[config.mk]
export PLATFORM = ihp-sg13g2
export DESIGN_NAME = jump_redirect_ctrl
export DESIGN_NICKNAME = d
export VERILOG_FILES = /design/src/rtl/jump_redirect_ctrl.sv
export SDC_FILE = /design/constraint.sdc
export NUM_CORES = 1
export LEC_CHECK = 0
export BUFFER_PORTS_ARGS = -buffer_cell sg13g2_buf_2
export CAP_MARGIN = 20
export CELL_PAD_IN_SITES_DETAIL_PLACEMENT = 1
export CELL_PAD_IN_SITES_GLOBAL_PLACEMENT = 1
export CORE_AREA = 20 20 382 313
export DETAILED_ROUTE_END_ITERATION = 12
export DIE_AREA = 0 0 402 333
export GPL_TIMING_DRIVEN = 0
export PLACE_DENSITY_LB_ADDON = 0.15
export SLEW_MARGIN = 20
export SYNTH_ARGS = -nofsm -noshare
export SYNTH_HDL_FRONTEND = slang
export SYNTH_SLANG_ARGS = --single-unit
[constraint.sdc]
create_clock -name clk_i -period 2.78 [get_ports clk_i]
set_input_delay 0.139 -clock clk_i [delete_from_list [all_inputs] [get_ports clk_i]]
set_output_delay 0.139 -clock clk_i [all_outputs]
set_load 0.02 [all_outputs]
[src/rtl/jump_redirect_ctrl.sv]
// Jump sequencer between decode and fetch: resolves JAL/JALR targets, waits on a
// not-ready JALR rs1, offers a registered redirect to fetch and produces the link value.
module jump_redirect_ctrl #(
  parameter int unsigned WAIT_MAX = 15
) (
  input  logic        clk_i,
  input  logic        rst_n_i,
  input  logic        id_valid_i,
  input  logic        id_jal_i,
  input  logic        id_jalr_i,
  input  logic [31:0] id_pc_i,
  input  logic [31:0] id_imm_i,
  input  logic [31:0] rs1_data_i,
  input  logic        rs1_ready_i,
  input  logic        pipe_flush_i,
  input  logic        if_ready_i,
  output logic        id_stall_o,
  output logic        redirect_valid_o,
  output logic [31:0] redirect_pc_o,
  output logic        flush_if_id_o,
  output logic        link_valid_o,
  output logic [31:0] link_data_o,
  output logic        misalign_exc_o,
  output logic [31:0] misalign_addr_o,
  output logic        wait_timeout_o
);

  typedef enum logic [1:0] {
    S_IDLE     = 2'd0,
    S_WAIT_RS1 = 2'd1,
    S_REDIRECT = 2'd2
  } state_e;

  state_e      state_q, state_d;
  logic [31:0] pc_q, pc_d;
  logic [31:0] imm_q, imm_d;
  logic [7:0]  cnt_q, cnt_d;
  logic        redirect_valid_q, redirect_valid_d;
  logic [31:0] redirect_pc_q, redirect_pc_d;
  logic        flush_q, flush_d;
  logic        link_valid_q, link_valid_d;
  logic [31:0] link_data_q, link_data_d;
  logic        misalign_q, misalign_d;
  logic [31:0] misalign_addr_q, misalign_addr_d;
  logic        timeout_q, timeout_d;

  logic        jmp;
  logic        accept;
  logic [31:0] tgt;
  logic [31:0] link_pc;
  logic [31:0] jal_tgt;
  logic [31:0] jalr_tgt;
  logic [31:0] wait_tgt;

  assign jmp      = id_valid_i & (id_jal_i | id_jalr_i);
  assign jal_tgt  = id_pc_i + id_imm_i;
  assign jalr_tgt = (rs1_data_i + id_imm_i) & 32'hFFFF_FFFE;
  // After a wait the decode-side fields may have moved on; use the latched copies.
  assign wait_tgt = (rs1_data_i + imm_q) & 32'hFFFF_FFFE;

  assign id_stall_o = jmp | (state_q != S_IDLE);

  always_comb begin
    state_d          = state_q;
    pc_d             = pc_q;
    imm_d            = imm_q;
    cnt_d            = cnt_q;
    redirect_valid_d = redirect_valid_q;
    redirect_pc_d    = redirect_pc_q;
    link_data_d      = link_data_q;
    misalign_addr_d  = misalign_addr_q;
    flush_d          = 1'b0;
    link_valid_d     = 1'b0;
    misalign_d       = 1'b0;
    timeout_d        = 1'b0;
    accept           = 1'b0;
    tgt              = 32'h0;
    link_pc          = id_pc_i;

    case (state_q)
      S_IDLE: begin
        if (jmp) begin
          if (id_jal_i) begin
            accept = 1'b1;
            tgt    = jal_tgt;
          end else if (rs1_ready_i) begin
            accept = 1'b1;
            tgt    = jalr_tgt;
          end else begin
            pc_d    = id_pc_i;
            imm_d   = id_imm_i;
            cnt_d   = 8'd0;
            state_d = S_WAIT_RS1;
          end
        end
      end
      S_WAIT_RS1: begin
        cnt_d     = (cnt_q == 8'hFF) ? cnt_q : cnt_q + 8'd1;
        // Fires on the increment that reaches WAIT_MAX; saturation keeps it single-shot.
        timeout_d = (cnt_q == 8'(WAIT_MAX - 1));
        if (rs1_ready_i) begin
          accept  = 1'b1;
          tgt     = wait_tgt;
          link_pc = pc_q;
        end
      end
      S_REDIRECT: begin
        if (if_ready_i) begin
          redirect_valid_d = 1'b0;
          flush_d          = 1'b1;
          state_d          = S_IDLE;
        end
      end
      default: state_d = S_IDLE;
    endcase

    if (accept) begin
      redirect_pc_d = tgt;
      if (tgt[1]) begin
        misalign_d      = 1'b1;
        misalign_addr_d = tgt;
        state_d         = S_IDLE;
      end else begin
        link_data_d      = link_pc + 32'd4;
        link_valid_d     = 1'b1;
        redirect_valid_d = 1'b1;
        state_d          = S_REDIRECT;
      end
    end

    // A later-stage abort wins over everything; data registers keep their last values.
    if (pipe_flush_i) begin
      state_d          = S_IDLE;
      pc_d             = pc_q;
      imm_d            = imm_q;
      cnt_d            = 8'd0;
      redirect_valid_d = 1'b0;
      redirect_pc_d    = redirect_pc_q;
      link_data_d      = link_data_q;
      misalign_addr_d  = misalign_addr_q;
      flush_d          = 1'b0;
      link_valid_d     = 1'b0;
      misalign_d       = 1'b0;
      timeout_d        = 1'b0;
    end
  end

  always_ff @(posedge clk_i) begin
    if (!rst_n_i) begin
      state_q          <= S_IDLE;
      pc_q             <= 32'h0;
      imm_q            <= 32'h0;
      cnt_q            <= 8'd0;
      redirect_valid_q <= 1'b0;
      redirect_pc_q    <= 32'h0;
      flush_q          <= 1'b0;
      link_valid_q     <= 1'b0;
      link_data_q      <= 32'h0;
      misalign_q       <= 1'b0;
      misalign_addr_q  <= 32'h0;
      timeout_q        <= 1'b0;
    end else begin
      state_q          <= state_d;
      pc_q             <= pc_d;
      imm_q            <= imm_d;
      cnt_q            <= cnt_d;
      redirect_valid_q <= redirect_valid_d;
      redirect_pc_q    <= redirect_pc_d;
      flush_q          <= flush_d;
      link_valid_q     <= link_valid_d;
      link_data_q      <= link_data_d;
      misalign_q       <= misalign_d;
      misalign_addr_q  <= misalign_addr_d;
      timeout_q        <= timeout_d;
    end
  end

  assign redirect_valid_o = redirect_valid_q;
  assign redirect_pc_o    = redirect_pc_q;
  assign flush_if_id_o    = flush_q;
  assign link_valid_o     = link_valid_q;
  assign link_data_o      = link_data_q;
  assign misalign_exc_o   = misalign_q;
  assign misalign_addr_o  = misalign_addr_q;
  assign wait_timeout_o   = timeout_q;

endmodule
* Yosys cells after proc, flatten, opt, wreduce, memory -nomap -nowiden
Index checks and enable logic that the tools add are counted.
Word-level totals: bits in registers 175, input port bits 104
Cells by class: add/subtract/negate cells 5, bitwise logic cells 11, reductions and logical operators 14, eq/ne operators 13, muxes and demuxes 30
Operator list (number):
- 32-bit 2-to-1 mux | 6
- 32-bit adder | 3
- 32-bit one-hot mux with 2 select lines | 1
- 32-bit by 3-bit adder with 32-bit output, second input constant | 1
- 8-bit 2-to-1 mux | 4
- 8-bit one-hot mux with 2 select lines | 1
- 5-bit AND reduction | 3
- 2-bit 2-to-1 mux | 6
- 3-bit inequality test, second input constant | 4
- 1-bit 2-to-1 mux | 10
- 2-bit inequality test, second input constant | 5
- 3-bit OR reduction | 3
- 8-bit by 1-bit adder with 8-bit output, second input constant | 1
- 8-bit by 4-bit equality test with 1-bit output, second input constant | 1
- 8-bit equality test, second input constant | 1
- 1-bit NOT | 8
- 2-bit one-hot mux with 3 select lines | 1
- 3-bit AND reduction | 2
- 4-bit AND reduction | 1
- 2-bit nonzero test | 2
- 2-bit by 1-bit equality test with 1-bit output, second input constant | 1
- 2-bit equality test, second input constant | 1
- 2-bit zero test | 1
- 1-bit bitwise OR | 2
- other kinds (4) | 4

* Depth between registers and ports, before layout
Gate-level depths: netlist (run 1).
depth after elaboration 7, gate-level depth with buffers 18, depth with buffers taken out 12

* Worst setup path before layout (run 1)
No wires, ideal clock.
path type register to register, start reg state_q[1], end reg link_data_q[31] (netlist: link_data_o[31]), setup time 124 ps, buffers on the path 5, arrival 2100 ps, data required time 2656 ps, cell stages (with the launch flop) 18, slack 556 ps, period minus slack after synthesis 2224 ps, path through dfrbpq_1 > buf_8 > nand3b_1 > buf_8 > mux2_2 > buf_8 > nand3_1 > buf_2 > nor4_2 > nand4_1 > buf_4 > nor4_2 > nand4_1 > nor2_2 > nand4_1 > xnor2_1 > a21oi_2 > nor2_1
Between the ends: word-level cells in the longest chain between the ends 4, elaborated cells on any way between the ends 8
RTL lines:
- start: declaration | RTL line 34 | state_e state_q, state_d;
- start signal: assignment | RTL line 163 | state_q <= state_d;
- parallel branches: the longest is 4 deep, another holds 32-bit by 3-bit adder with 32-bit output
- end signal: assignment | RTL line 171 | link_data_q <= link_data_d;
- end: declaration | RTL line 42 | logic [31:0] link_data_q, link_data_d;
Parallel ways; which one is timed is not known. A chain may end at the register's enable or synchronous reset.

* Worst setup path after layout (run 1)
start in id_imm_i[0], end reg redirect_pc_q[21] (netlist: redirect_pc_o[21])
Between the ends: word-level cells in the longest chain between the ends 5, elaborated cells on any way between the ends 6
RTL lines:
- start: declaration | RTL line 12 | input logic [31:0] id_imm_i,
- 32-bit adder | RTL line 57 | assign jalr_tgt = (rs1_data_i + id_imm_i) & 32'hFFFF_FFFE;
- 32-bit 2-to-1 mux | RTL line 86 | end else if (rs1_ready_i) begin
- 32-bit 2-to-1 mux * | RTL line 83 | if (id_jal_i) begin
- 32-bit 2-to-1 mux * | RTL line 82 | if (jmp) begin
- 32-bit one-hot mux with 2 select lines * | RTL line 80 | case (state_q)
- end signal: assignment | RTL line 168 | redirect_pc_q <= redirect_pc_d;
- end: declaration | RTL line 39 | logic [31:0] redirect_pc_q, redirect_pc_d;
Mark *: on every way between the ends. The rest lies on a longest branch, timed or not.

==> results of run 1 <==
## stage by stage
step | cells | cell area, sq um
after floorplan | 2185 | 27300
after global placement | 2300 | 28400
after detailed placement | 2399 | 29100
after CTS | 2476 | 31600
after global routing | 2496 | 32000
final | 2496 | 32000
## cells in the mapped netlist, drive strengths merged, types with 18 or more instances
library cell	instances	area share, %
and2	70	2.4
a21oi	226	7.9
a21o	27	1.3
o21ai	171	6.0
nor2b	26	0.92
inv	59	1.2
dfrbpq	175	33
buf	264	8.3
nor3	44	1.5
xnor2	116	6.5
a221oi	44	2.5
nand4	18	0.75
nand2b	80	2.8
nor2	174	4.9
a22oi	39	1.6
mux2	32	2.2
or2	40	1.4
nand3	65	2.3
xor2	55	3.1
nand2	215	6.0
## metal layers
metal / vias up / global-route usage (%) / part of all wire [%]
Metal5: - / 0 / 0.021
Metal3: 173 / 15.9 / 48
Metal4: 2 / 0 / 1.1
Metal2: 7255 / 20.4 / 51
Metal1: 7633 / - / -
## worst reg2reg max path, stage by stage, from the launching register on
cell and delay [ns]:
dfrbpq_1 0.16, buf_2 0.10, xnor2_1 0.15, or3_1 0.19
or4_1 0.21, a21o_1 0.13, buf_1 0.11, and4_1 0.12
o21ai_1 0.14, buf_2 0.17, or3_1 0.12, o21ai_1 0.08
buf_2 0.12, a21o_1 0.13, and3_1 0.09, nor4_2 0.17
buf_8 0.13, a21oi_1 0.07
## kinds of logic (layout without fill, tap and decap cells)
group	Yosys count	count (layout)	share of synthesized area (%)
flip-flops	175	175	32.9
other	1	175	0.0279
AO/OA/AOI/OAI	507	507	19.3
multiplexers	32	32	2.24
buffers and inverters	323	634	9.57
AND/OR/NAND/NOR	802	802	26.5
XOR/XNOR	171	171	9.53
## sequential cells by signal (all words and copies together) (netlist names)
name and count:
link_valid_o 1, state_q 2, misalign_addr_o 32, misalign_exc_o 1, redirect_valid_o 1, flush_if_id_o 1
wait_timeout_o 1, cnt_q 8, imm_q 32, pc_q 32, redirect_pc_o 32, link_data_o 32
## worst min-delay path by stage
| stage | end | cells after the start | slack [ns] | startpoint |
|---|---|---|---|---|
| after global routing | imm_q[4] | 3 | 0.008 | id_imm_i[4] |
| after floorplan | state_q[1] | 1 | 0.22 | if_ready_i |
| after global placement | link_data_o[18] | 2 | 0.28 | link_data_o[18] |
| final | pc_q[31] | 3 | 0.07 | id_pc_i[31] |
| after CTS | pc_q[31] | 3 | 0.008 | id_pc_i[31] |
| after detailed placement | link_data_o[13] | 2 | 0.29 | link_data_o[13] |
## layout make-up
type | instances | area [sq um]
clock buffers | 49 | 2220
fillers | 7831 | 71900
multi-input cells | 1512 | 15100
repair buffers | 250 | 2260
clock inverters | 15 | 81.6
inverters | 59 | 321
flip-flops and latches | 175 | 8570
plain buffers | 261 | 2180
tie cells | 175 | 1270
## power by group through the flow
stage | Sequential, mW | Clock (mW) | Combinational, mW
6_report | 3.55 | 3.68 | 1.21
3_5_place_dp | 3.57 | 0 | 1.17
4_1_cts | 3.55 | 3.73 | 1.20
5_1_grt | 3.55 | 3.85 | 1.34
2_1_floorplan | 3.60 | 0 | 0.735
3_3_place_gp | 3.57 | 0 | 1.11
## what timing repair did
item                                   4_1_cts  5_1_grt
setup buffers                                2       18
resized for setup                           12       29
setup endpoints to repair                   33       82
endpoints found under the hold margin       12        5
hold buffers                                11        5
pin swaps                                    2       17
==> impl_summary.md, run 1 <==
Place
The final weighted congestion in routability-driven placement is 0.497. The count of input and output buffers is 115. The half-perimeter wire length after detailed placement is 78,400 microns. The worst setup slack before clock tree synthesis is -0.819 ns.

STA
The final clock skew is 0.0303 ns. The max-fanout violation count is 1. The final worst setup slack is 0.130 ns. The worst hold margin is 0.0662 ns.

The number of hold violations in the final report is 0. The clock period minus final worst setup slack is 2.65 ns. Setup violations remaining at the end of the flow were counted as 0. Static timing analysis puts the maximum clock frequency at 377 MHz. For the final routed database, the setup TNS stands at 0 ns.

In this run the tightest slew margin relative to its limit is 80.5%. The actual slew at the worst max-slew pin is 0.488 ns. The part of the cycle the worst path needs is 95.3%. The number of pins exceeding their max-slew limit in the final report came to 0.

Power and ir drop
Summing internal, switching and leakage power gives 8.44 mW. The clock network accounts for 43.6% of the total power. The maximum resistive drop on vdd is 0.00727 V. The switching fraction of total power is 22.5%. In this run the static leakage power is 4410 nW. Dividing total power by cell area gives a power density of 264 nW/um^2. Combinational logic is responsible for 14.4% of the overall power. The switching power is 1.90 mW.

Sequential cells account for 42.1% of the total power. The total internal power is 6.53 mW.

Drt
The routed layout has 15,100 vias. The first routing iteration left 694 violations. The detailed-route wire length per cell is 37.6 microns. Before antenna repair, the detailed router went through 5 iterations. Using the TritonRoute via totals, the vias-per-cell ratio works out to 6.03. After detailed routing, the Metal4 layer carries 1050 microns of wire.

The length of routed Metal3 wiring is 45,200 microns. After detailed routing, the wire length on Metal2 is 47,700 microns. For this run, design rule violations remaining after detail routing come to 0. In this run the remaining antenna-violating nets after routing total 0. The detailed-route wire length is 93,900 microns.

Final layout
The area growth from synthesis to layout is 22.7%. At the end of the flow, the number of nets in the layout was 2,587. The number of antenna diodes in the final layout is 0. Of the cells placed in the final design, the portion with a size suffix greater than 1 is 10.8%.

Leaving out fill and tap cells, the most frequent cells in the layout are buf_1, a21oi_1, nand2_1, dfrbpq_1, tiehi. The leading cell type in the layout, fill and taps excluded is buf_1. Cells fill 30.8% of the core in the end.

Die
The core region is 104,000 sq um. Tap insertion was completed with 0 tapcells. The overall die height is 333 microns. For this design the top-level I/O count stands at 206. The standard-cell row count is 76.

The initial core utilization is 25.1%. The chip width is 402 microns. The die covers 134,000 sq um.

Clock tree
The later-pin clock latency in the skew report is 0.33 ns. The total number of H-tree levels is 5. The TritonCTS clock tree is built. The clock root buffer master is buf_16. After clock tree synthesis, the clock-pin slew on the worst setup and hold paths is 0.02 ns. The clock passes through at most 3 buffers.

The number of buffers created by CTS is 49. The number of sinks driven by the clock tree is 175.

Min path
The class of the most critical hold timing path is in -> reg.

Critical path
In this run the critical register-to-register path is captured at redirect_pc_o[31]. In this run the register-to-register setup slack is 0.25 ns. In this design, the stage delay of the slowest critical-path cell is 0.36 ns. The number of buffers and inverters on the critical path is 7. The family with the most delay on the worst path is buffers and inverters.

The largest individual stage delay along the critical path comes from the cell dlygate4sd3_1. The top fanout value on the critical path is 7. The last element of the critical path is redirect_pc_o[21]. At the worst endpoint, the required time is 2.95 ns. The most critical setup path has its startpoint at id_imm_i[0]. The critical path goes through dlygate4sd3_1, buf_4, a22oi_1, o21ai_1, buf_2, a221oi_1, or4_1, buf_4, a221oi_1, or4_1, buf_2, a21oi_2, or3_1, buf_1, a221oi_1, nor4_2, a221oi_1, buf_2, a21oi_1. Counting stages on the worst path, the most repeated cell is a221oi_1.

The critical path crosses 19 cells after its start point. The data arrival time at the worst-slack endpoint is 2.82 ns. For the worst flop-to-flop path, the logic depth is 17.

STA classifies the critical path endpoint as a flip-flop. The worst setup path is launched from a primary input. The kind of critical path is in -> reg. In this run the critical register-to-register path is launched from imm_q[10].

Status
The final reports fail on max-fanout violations. The run finished, with violations left.

GRT
The number of antenna violations at the first check in global routing is 0. The first global-routing pass estimated 131,000 microns of wire. The residual overflow from global routing is 0. The pin count of the biggest net entering global routing is 17.

The global-route usage over all layers is 8.99%. The number of global-route vias before repair is 15,900.

Logic synthesis
In this run the cell area of the synthesized design comes to 26,100 sq um. The number of warning messages in the yosys log is 1. The average instance area after synthesis is 13.0 sq um.

Synthesis produced a netlist whose cell count is 2,011. For this run, the leading register cell type out of synthesis is dfrbpq_1. The number of different library cells used by synthesis comes to 37. After synthesis the netlist holds a flip-flop and latch count of 175. Sequential elements use 32.9% of the synthesized area.

Flow run
The max capacitance violation total is 0.
Power figures use the tool's default switching activity.
==> run 2: changes to the inputs <==
--- a/config.mk
+++ b/config.mk
@@ -9,9 +9,9 @@
 export CAP_MARGIN = 20
 export CELL_PAD_IN_SITES_DETAIL_PLACEMENT = 1
 export CELL_PAD_IN_SITES_GLOBAL_PLACEMENT = 1
-export CORE_AREA = 20 20 382 313
+export CORE_AREA = 20 20 259 262
 export DETAILED_ROUTE_END_ITERATION = 12
-export DIE_AREA = 0 0 402 333
+export DIE_AREA = 0 0 279 282
 export GPL_TIMING_DRIVEN = 0
 export PLACE_DENSITY_LB_ADDON = 0.15
 export SLEW_MARGIN = 20
==> run 2 against run 1 <==
Worst setup slack got worse by 0.053 ns. Combinational power barely moved. Clock-buffer cell count did not move. The run still ends with max-fanout violations unresolved. Largest power group is now sequential cells. Highest routed layer unchanged. Fmax is 2.0% lower. First-iteration DRC count increased by 29%. Critical path depth shrank 1. Largest cell class unchanged. Utilization is 25 points higher. Register-to-register slack lost 0.17 ns. Flip-flop and latch count stayed put. Critical endpoint is now link_data_o[31]. Final cell count rose by 0.76%. Sequential power hardly changed.
==> impl_summary.md, run 2 (synthesis gave the netlist of run 1 again) <==
Critical path
The category of the worst setup path launch point is a flip-flop. STA puts the critical path data arrival time at 2.96 ns. The worst register-to-register path has a setup slack of 0.08 ns. Data on the critical path is required at its endpoint by 3.04 ns. The type of element capturing the critical path is a flip-flop. The top fanout value on the critical path is 5. The critical path is of the reg -> reg type.

Final layout
0 antenna diodes ended up in the layout. Once layout is complete, the cells apart from fillers number 2,515. The count of filler cells inserted in the layout is 4,192. The area growth from synthesis to layout is 20.8%. In the final layout, flip-flops and latches occupy 8570 sq um.

The area occupied by multi-input gates is 15,100 sq um. The library cells used most frequently in the layout, excluding fill and tap cells, are buf_1, a21oi_1, nand2_1, dfrbpq_1, tiehi. Summing all non-filler instances in the final layout gives an area of 31,500 sq um. The post-route netlist has 10.3% of its cells at a drive strength greater than 1. The final net count is 2,606. The leading cell type in the layout, fill and taps excluded is buf_1.

Place
Summed over all nets, the half-perimeter wirelength after detailed placement is 66,600 microns. During placement, the flow inserted port buffers numbering 115. In this run the cell area measured after placement is 29,100 sq um. At the end of routability-driven placement, the weighted congestion stood at 0.524. The number of placed instances, taps included, is 2,399. The worst setup slack before clock tree synthesis is -0.436 ns.

STA
The worst hold margin is 0.0149 ns. The number of pins exceeding their max-slew limit in the final report is 0. The actual slew at the worst max-slew pin is 0.404 ns. The max-fanout violation count is 1.

The relative slew slack is 83.9%. Setup total negative slack on the finished layout was measured at 0 ns. The number of setup violations in the final report is 0. The number of hold violations in the final report was 0.

Setup repair after global routing could not meet its margin everywhere. For this run, the top clock speed supported by timing is 370 MHz. The part of the cycle the worst path needs is 97.2%. The final worst setup slack is 0.0771 ns. The clock period minus final worst setup slack is 2.70 ns.

For the final database, setup skew stands at 0.0152 ns.

Clock tree
In this run, CTS created clock tree buffers numbering 49. The clock root buffer master is buf_8. Clock-pin slew was measured on the worst setup and hold paths at 0.03 ns. CTS saw 175 sinks. Clock latency on the worst-skew pair, taken at its later pin, is 0.39 ns. The total number of H-tree levels is 5. The clock tree buffer depth is 3. The TritonCTS clock tree is built.

Flow run
Max-cap violations in this run came to 0.

GRT
The number of antenna violations at the first check in global routing was 0. The global-route usage over all layers is 13.5%. Entering global routing, the biggest net connects 17 pins.

The global-route wire length before repair is 121,000 microns. The number of global-route vias before repair is 15,900. Summed over all layers, the global routing overflow is 0.

Drt
The detailed-route wire length is 83,100 microns. The length of routed Metal3 wiring is 37,700 microns. The first detailed-routing pass took 5 iterations. The total routed wire length on the Metal2 layer is 41,400 microns. After detailed routing, the number of vias per cell comes to 6.22. Once detail routing completed, the nets flagged for antenna violations numbered 0.

The post-detailed-route DRC marker count is 0. The total number of vias is 15,600. In the detailed route, the total length drawn on Metal4 is 3960 microns. The detailed-route wire length per cell is 33.1 microns.

The DRC marker count from the first detailed-route iteration is 893.

Die
The initial core utilization is 45.9%. The standard-cell row count is 63. In this run the standard cell core region covers 56,800 sq um. Measured along the y axis, the die boundary spans 282 microns. The floorplan step defined a die boundary enclosing 78,700 sq um. The flow inserted 0 tap cells. The number of I/O pins is 206. The chip width is 279 microns.

Status
The final reports fail on max-fanout violations. The flow ran to the end, but the final reports show violations.

Power and ir drop
Across the VDD grid, the largest voltage drop is 0.00672 V. The power density relative to cell area is 236 nW/um^2. Summed over all cells, the static leakage comes to 1470 nW.

Min path
The class of the most critical hold timing path is in -> reg.
run 2: report_power, final:
| part | total, mW | internal, mW | switching, mW |
|---|---|---|---|
| clock | 2.70 | 1.73 | 0.968 |
| sequential | 3.54 | 3.51 | 0.0274 |
| combinational | 1.20 | 0.447 | 0.754 |
| total | 7.44 | 5.69 | 1.75 |
run 2: what timing repair did:
| action | 4_1_cts | 5_1_grt |
|---|---|---|
| endpoints found under the setup margin | 53 | 64 |
| resized for setup | 8 | 23 |
| pin swaps | 7 | 16 |
| hold buffers | 29 | 0 |
| hold endpoints to repair | 31 | 0 |
| setup buffers | 6 | 20 |
run 2: layer usage:
metal | share of wire [%] | GRT usage [%] | vias to the layer above
Metal3 | 45 | 22.1 | 521
Metal1 | - | - | 7674
Metal4 | 4.8 | 0.538 | 9
Metal2 | 50 | 32.4 | 7443
Metal5 | 0.091 | 0 | -
run 2: critical path, stage by stage (launching register included):
cell and delay, ns:
dfrbpq_1 0.18, buf_8 0.08, nand3b_1 0.21, buf_8 0.15, buf_16 0.08, mux2_2 0.15
nand3_1 0.09, buf_2 0.11, nor4_2 0.20, nand4_1 0.18, buf_4 0.12, nor4_2 0.17
nand4_1 0.14, buf_2 0.12, nor2_2 0.09, nand4_1 0.20, xnor2_1 0.18, a21oi_2 0.09
nor2_1 0.05
run 2: path summary, 6_finish.rpt:
check | from | end | cells after the start
min | id_pc_i[24] | pc_q[24] | 3
max reg2reg | state_q[1] | link_data_o[31] | 18
min reg2reg | link_data_o[6] | link_data_o[6] | 2
max | state_q[1] | link_data_o[31] | 18
run 2: area by class of cell:
type | count | area share [%]
timing repair buffer | 268 | 7.99
tie | 175 | 4.03
clock buffer | 49 | 4.78
clock inverter | 15 | 0.259
sequential | 175 | 27.2
multi-input combinational | 1512 | 47.8
buffer | 262 | 6.87
inverter | 59 | 1.02
run 2: per-stage QoR:
stage,total power [mW],util [%]
2_1_floorplan,4.34,-
3_3_place_gp,4.62,49.9
3_5_place_dp,4.70,51.2
4_1_cts,7.41,54.9
5_1_grt,7.68,55.4
6_report,7.44,55.4
==> run 3: changes to the inputs <==
--- a/config.mk
+++ b/config.mk
@@ -12,8 +12,8 @@
 export CORE_AREA = 20 20 259 262
 export DETAILED_ROUTE_END_ITERATION = 12
 export DIE_AREA = 0 0 279 282
-export GPL_TIMING_DRIVEN = 0
 export PLACE_DENSITY_LB_ADDON = 0.15
+export SETUP_SLACK_MARGIN = 0.5
 export SLEW_MARGIN = 20
 export SYNTH_ARGS = -nofsm -noshare
 export SYNTH_HDL_FRONTEND = slang
==> run 3 against run 2 <==
The run still ends with max-fanout violations unresolved. Global-route usage fell by 1.8 points. Cell area rose by 0.13%. Clock skew fell by 0.0056 ns. Non-clock buffer count fell by 38.
==> impl_summary.md, run 3 (synthesis gave the netlist of run 1 again) <==
Status
The run finished, with violations left. The checks that failed: max-fanout violations.

Critical path
Together, buffers and inverters on the worst path number 5. At the worst endpoint, the required time is 3.04 ns. The standard cell with the maximum stage delay on the critical path is nand4_1. Broken down by cell family, the worst path's largest delay share belongs to simple AND/OR/NAND/NOR gates. In this run the critical register-to-register path is launched from state_q[0].

The worst register-to-register path has a depth of 17. The number of logic stages on the critical path including buffering is 17. STA classifies the critical path endpoint as a flip-flop. Along the worst path, the maximum fanout reaches 4. The category of the worst setup path launch point is a flip-flop. The critical path's largest stage delay is 0.21 ns. The setup check on the worst reg-to-reg path leaves a slack of 0.27 ns.

The endpoint of the worst register-to-register path is link_data_o[31]. The setup path with the least slack is of type reg -> reg. The cell occurring most often along the worst timing path is nand4_1.

Data arrives at the worst endpoint at 2.77 ns. Walking the worst path, the cells encountered are nand3b_1, buf_4, buf_8, mux2_1, nand3_1, nor4_2, buf_2, nand4_1, buf_2, nor4_2, nand4_1, nor2_2, buf_1, nand4_1, xnor2_1, a21oi_2, nor2_1.

Die
The initial utilization of the core area, before any placement, comes to 45.9%. From bottom edge to top edge, the die measures 282 microns. The number of I/O pins is 206. For this floorplan the total number of well-tap instances is 0. The standard-cell row count is 63. The floorplan step defined a die boundary enclosing 78,700 sq um. The region available for standard cell placement spans 56,800 sq um. The chip width is 279 microns.

GRT
The number of global-route vias before repair is 15,200. The global-route wire length before repair is 108,000 microns. The global-route usage over all layers is 11.7%. After global routing the overflow that remains totals 0. The number of antenna violations at the first check in global routing was 0. Entering global routing, the biggest net connects 17 pins.

STA
The maximum operating frequency is 398 MHz. The number of pins exceeding their max-slew limit in the final report is 0. The final clock skew is 0.00959 ns. In the finished design, the share of the clock period the worst path needs comes to 90.3%. Setup repair after global routing could not meet its margin everywhere. Setup violations remaining at the end of the flow were counted as 0. The max-fanout violation count was 1. The worst hold margin is 0.0241 ns.

For the pin with the worst max-slew slack, the measured transition is 0.398 ns. The worst path needs 2.51 ns of the cycle, external delays included. Measured against its own limit, the worst slew margin works out to 84.1%. The accumulated negative setup slack is 0 ns.

The number of hold violations in the final report is 0.

Place
The final weighted congestion in routability-driven placement is 0.522. After legalization and detailed placement, the total HPWL measured 57,100 microns. Summing all placed instances gives a cell area of 28,200 sq um. The count of input and output buffers is 205.

Final layout
The library cells used most frequently in the layout, excluding fill and tap cells, are buf_2, a21oi_1, nand2_1, buf_1, tiehi. The final net count is 2,568. The area growth from synthesis to final layout is 21.0%. The cell area after layout is 31,500 sq um. The filler cells instantiated in the layout total 4,129. The leading cell type in the layout, fill and taps excluded is buf_2. The number of antenna cells inserted is 0. Cells with a size suffix above 1 make up 13.9% of the layout.

Drt
The DRC marker count from the first detailed-route iteration is 762. The post-detailed-route DRC marker count is 0. For this block, the routed nets add up to 72,700 microns of wire. The count of nets left with antenna violations once routing finished came out at 0. Dividing the detail-routed wire length by the instance count gives 29.4 microns. The via-per-instance ratio is 6.05. The total number of vias is 15,000. The first-pass iteration count of the detailed router is 4.

Power and ir drop
Power spread over the standard cell area amounts to 233 nW/um^2. The maximum resistive drop on vdd is 0.00346 V. The design draws 7.36 mW. The analysis attributes to cell leakage a power of 1480 nW.

Clock tree
The later pin in the worst-skew pair is clocked with a latency of 0.38 ns. The total number of H-tree levels is 5. The clock root buffer master is buf_8. For this design, the sink count on the clock tree is 175.

TritonCTS built the clock tree. The post-CTS clock slew at the launch and capture registers of the worst setup and hold paths is 0.04 ns. The number of buffers created by CTS is 49. In this run the deepest clock path goes through 3 buffers.

Min path
The class of the most critical hold timing path is in -> reg. The worst hold path begins at id_imm_i[12]. The end point of the most critical hold path is imm_q[12]. The count of cells along the worst hold path is 3.

Flow run
The max capacitance violation total is 0.
-- run 3: cell types whose count changed in the layout (fill, tap and decap cells not counted), sizes merged --
cell | before | now
buf | 550 | 495
dlygate4sd2 | 0 | 3
dlygate4sd3 | 29 | 43
-- run 3: final cells by class --
class / instances / area [sq um] / share of cell area [%]
clock buffer: 49 / 1500 / 4.77
timing repair buffer: 492 / 4600 / 14.6
tie: 175 / 1270 / 4.03
clock inverter: 15 / 81.6 / 0.259
inverter: 59 / 323 / 1.02
multi-input combinational: 1512 / 15200 / 48.1
sequential: 175 / 8580 / 27.2
-- run 3: worst max path at each step --
stage / startpoint / end
final: state_q[0] / link_data_o[31]
after global routing: state_q[1] / link_data_o[31]
after CTS: state_q[1] / link_data_o[25]
after detailed placement: rs1_ready_i / link_data_o[25]
after global placement: rs1_ready_i / link_data_o[25]
after floorplan: state_q[1] / link_data_o[31]
-- run 3: through the flow --
stage               setup slack, ns  util (%)  std cells
floorplan                     0.556         -       2185
global placement             0.0532      49.6       2282
detailed placement          -0.0641      49.6       2282
CTS                           0.454      54.3       2417
global route                  0.113      55.5       2477
finish                        0.270      55.5       2477
-- run 3: repair_timing --
item,CTS,global route
setup buffers,25,60
gates resized for setup,19,43
hold endpoints to repair,48,0
endpoints found under the setup margin,79,64
hold buffers,46,0
pin swaps,15,57
-- run 3: report_power, final --
group,internal (mW),total (mW),switching [mW]
registers,3.51,3.55,0.0341
clock network,1.73,2.65,0.920
logic,0.459,1.16,0.702
total,5.70,7.36,1.66
-- run 3: metal layers --
layer	wire (microns)	global-route usage, %
Metal2	36900	27.9
Metal3	33800	19.4
Metal4	1960	0
Metal5	10	0
-- run 3: worst register-to-register path: stages (launching register included) --
cell and delay (ns):
dfrbpq_1 0.19, nand3b_1 0.10, buf_4 0.13, buf_8 0.09
mux2_1 0.14, nand3_1 0.16, nor4_2 0.17, buf_2 0.13
nand4_1 0.13, buf_2 0.12, nor4_2 0.14, nand4_1 0.21
nor2_2 0.13, buf_1 0.09, nand4_1 0.17, xnor2_1 0.15
a21oi_2 0.08, nor2_1 0.06
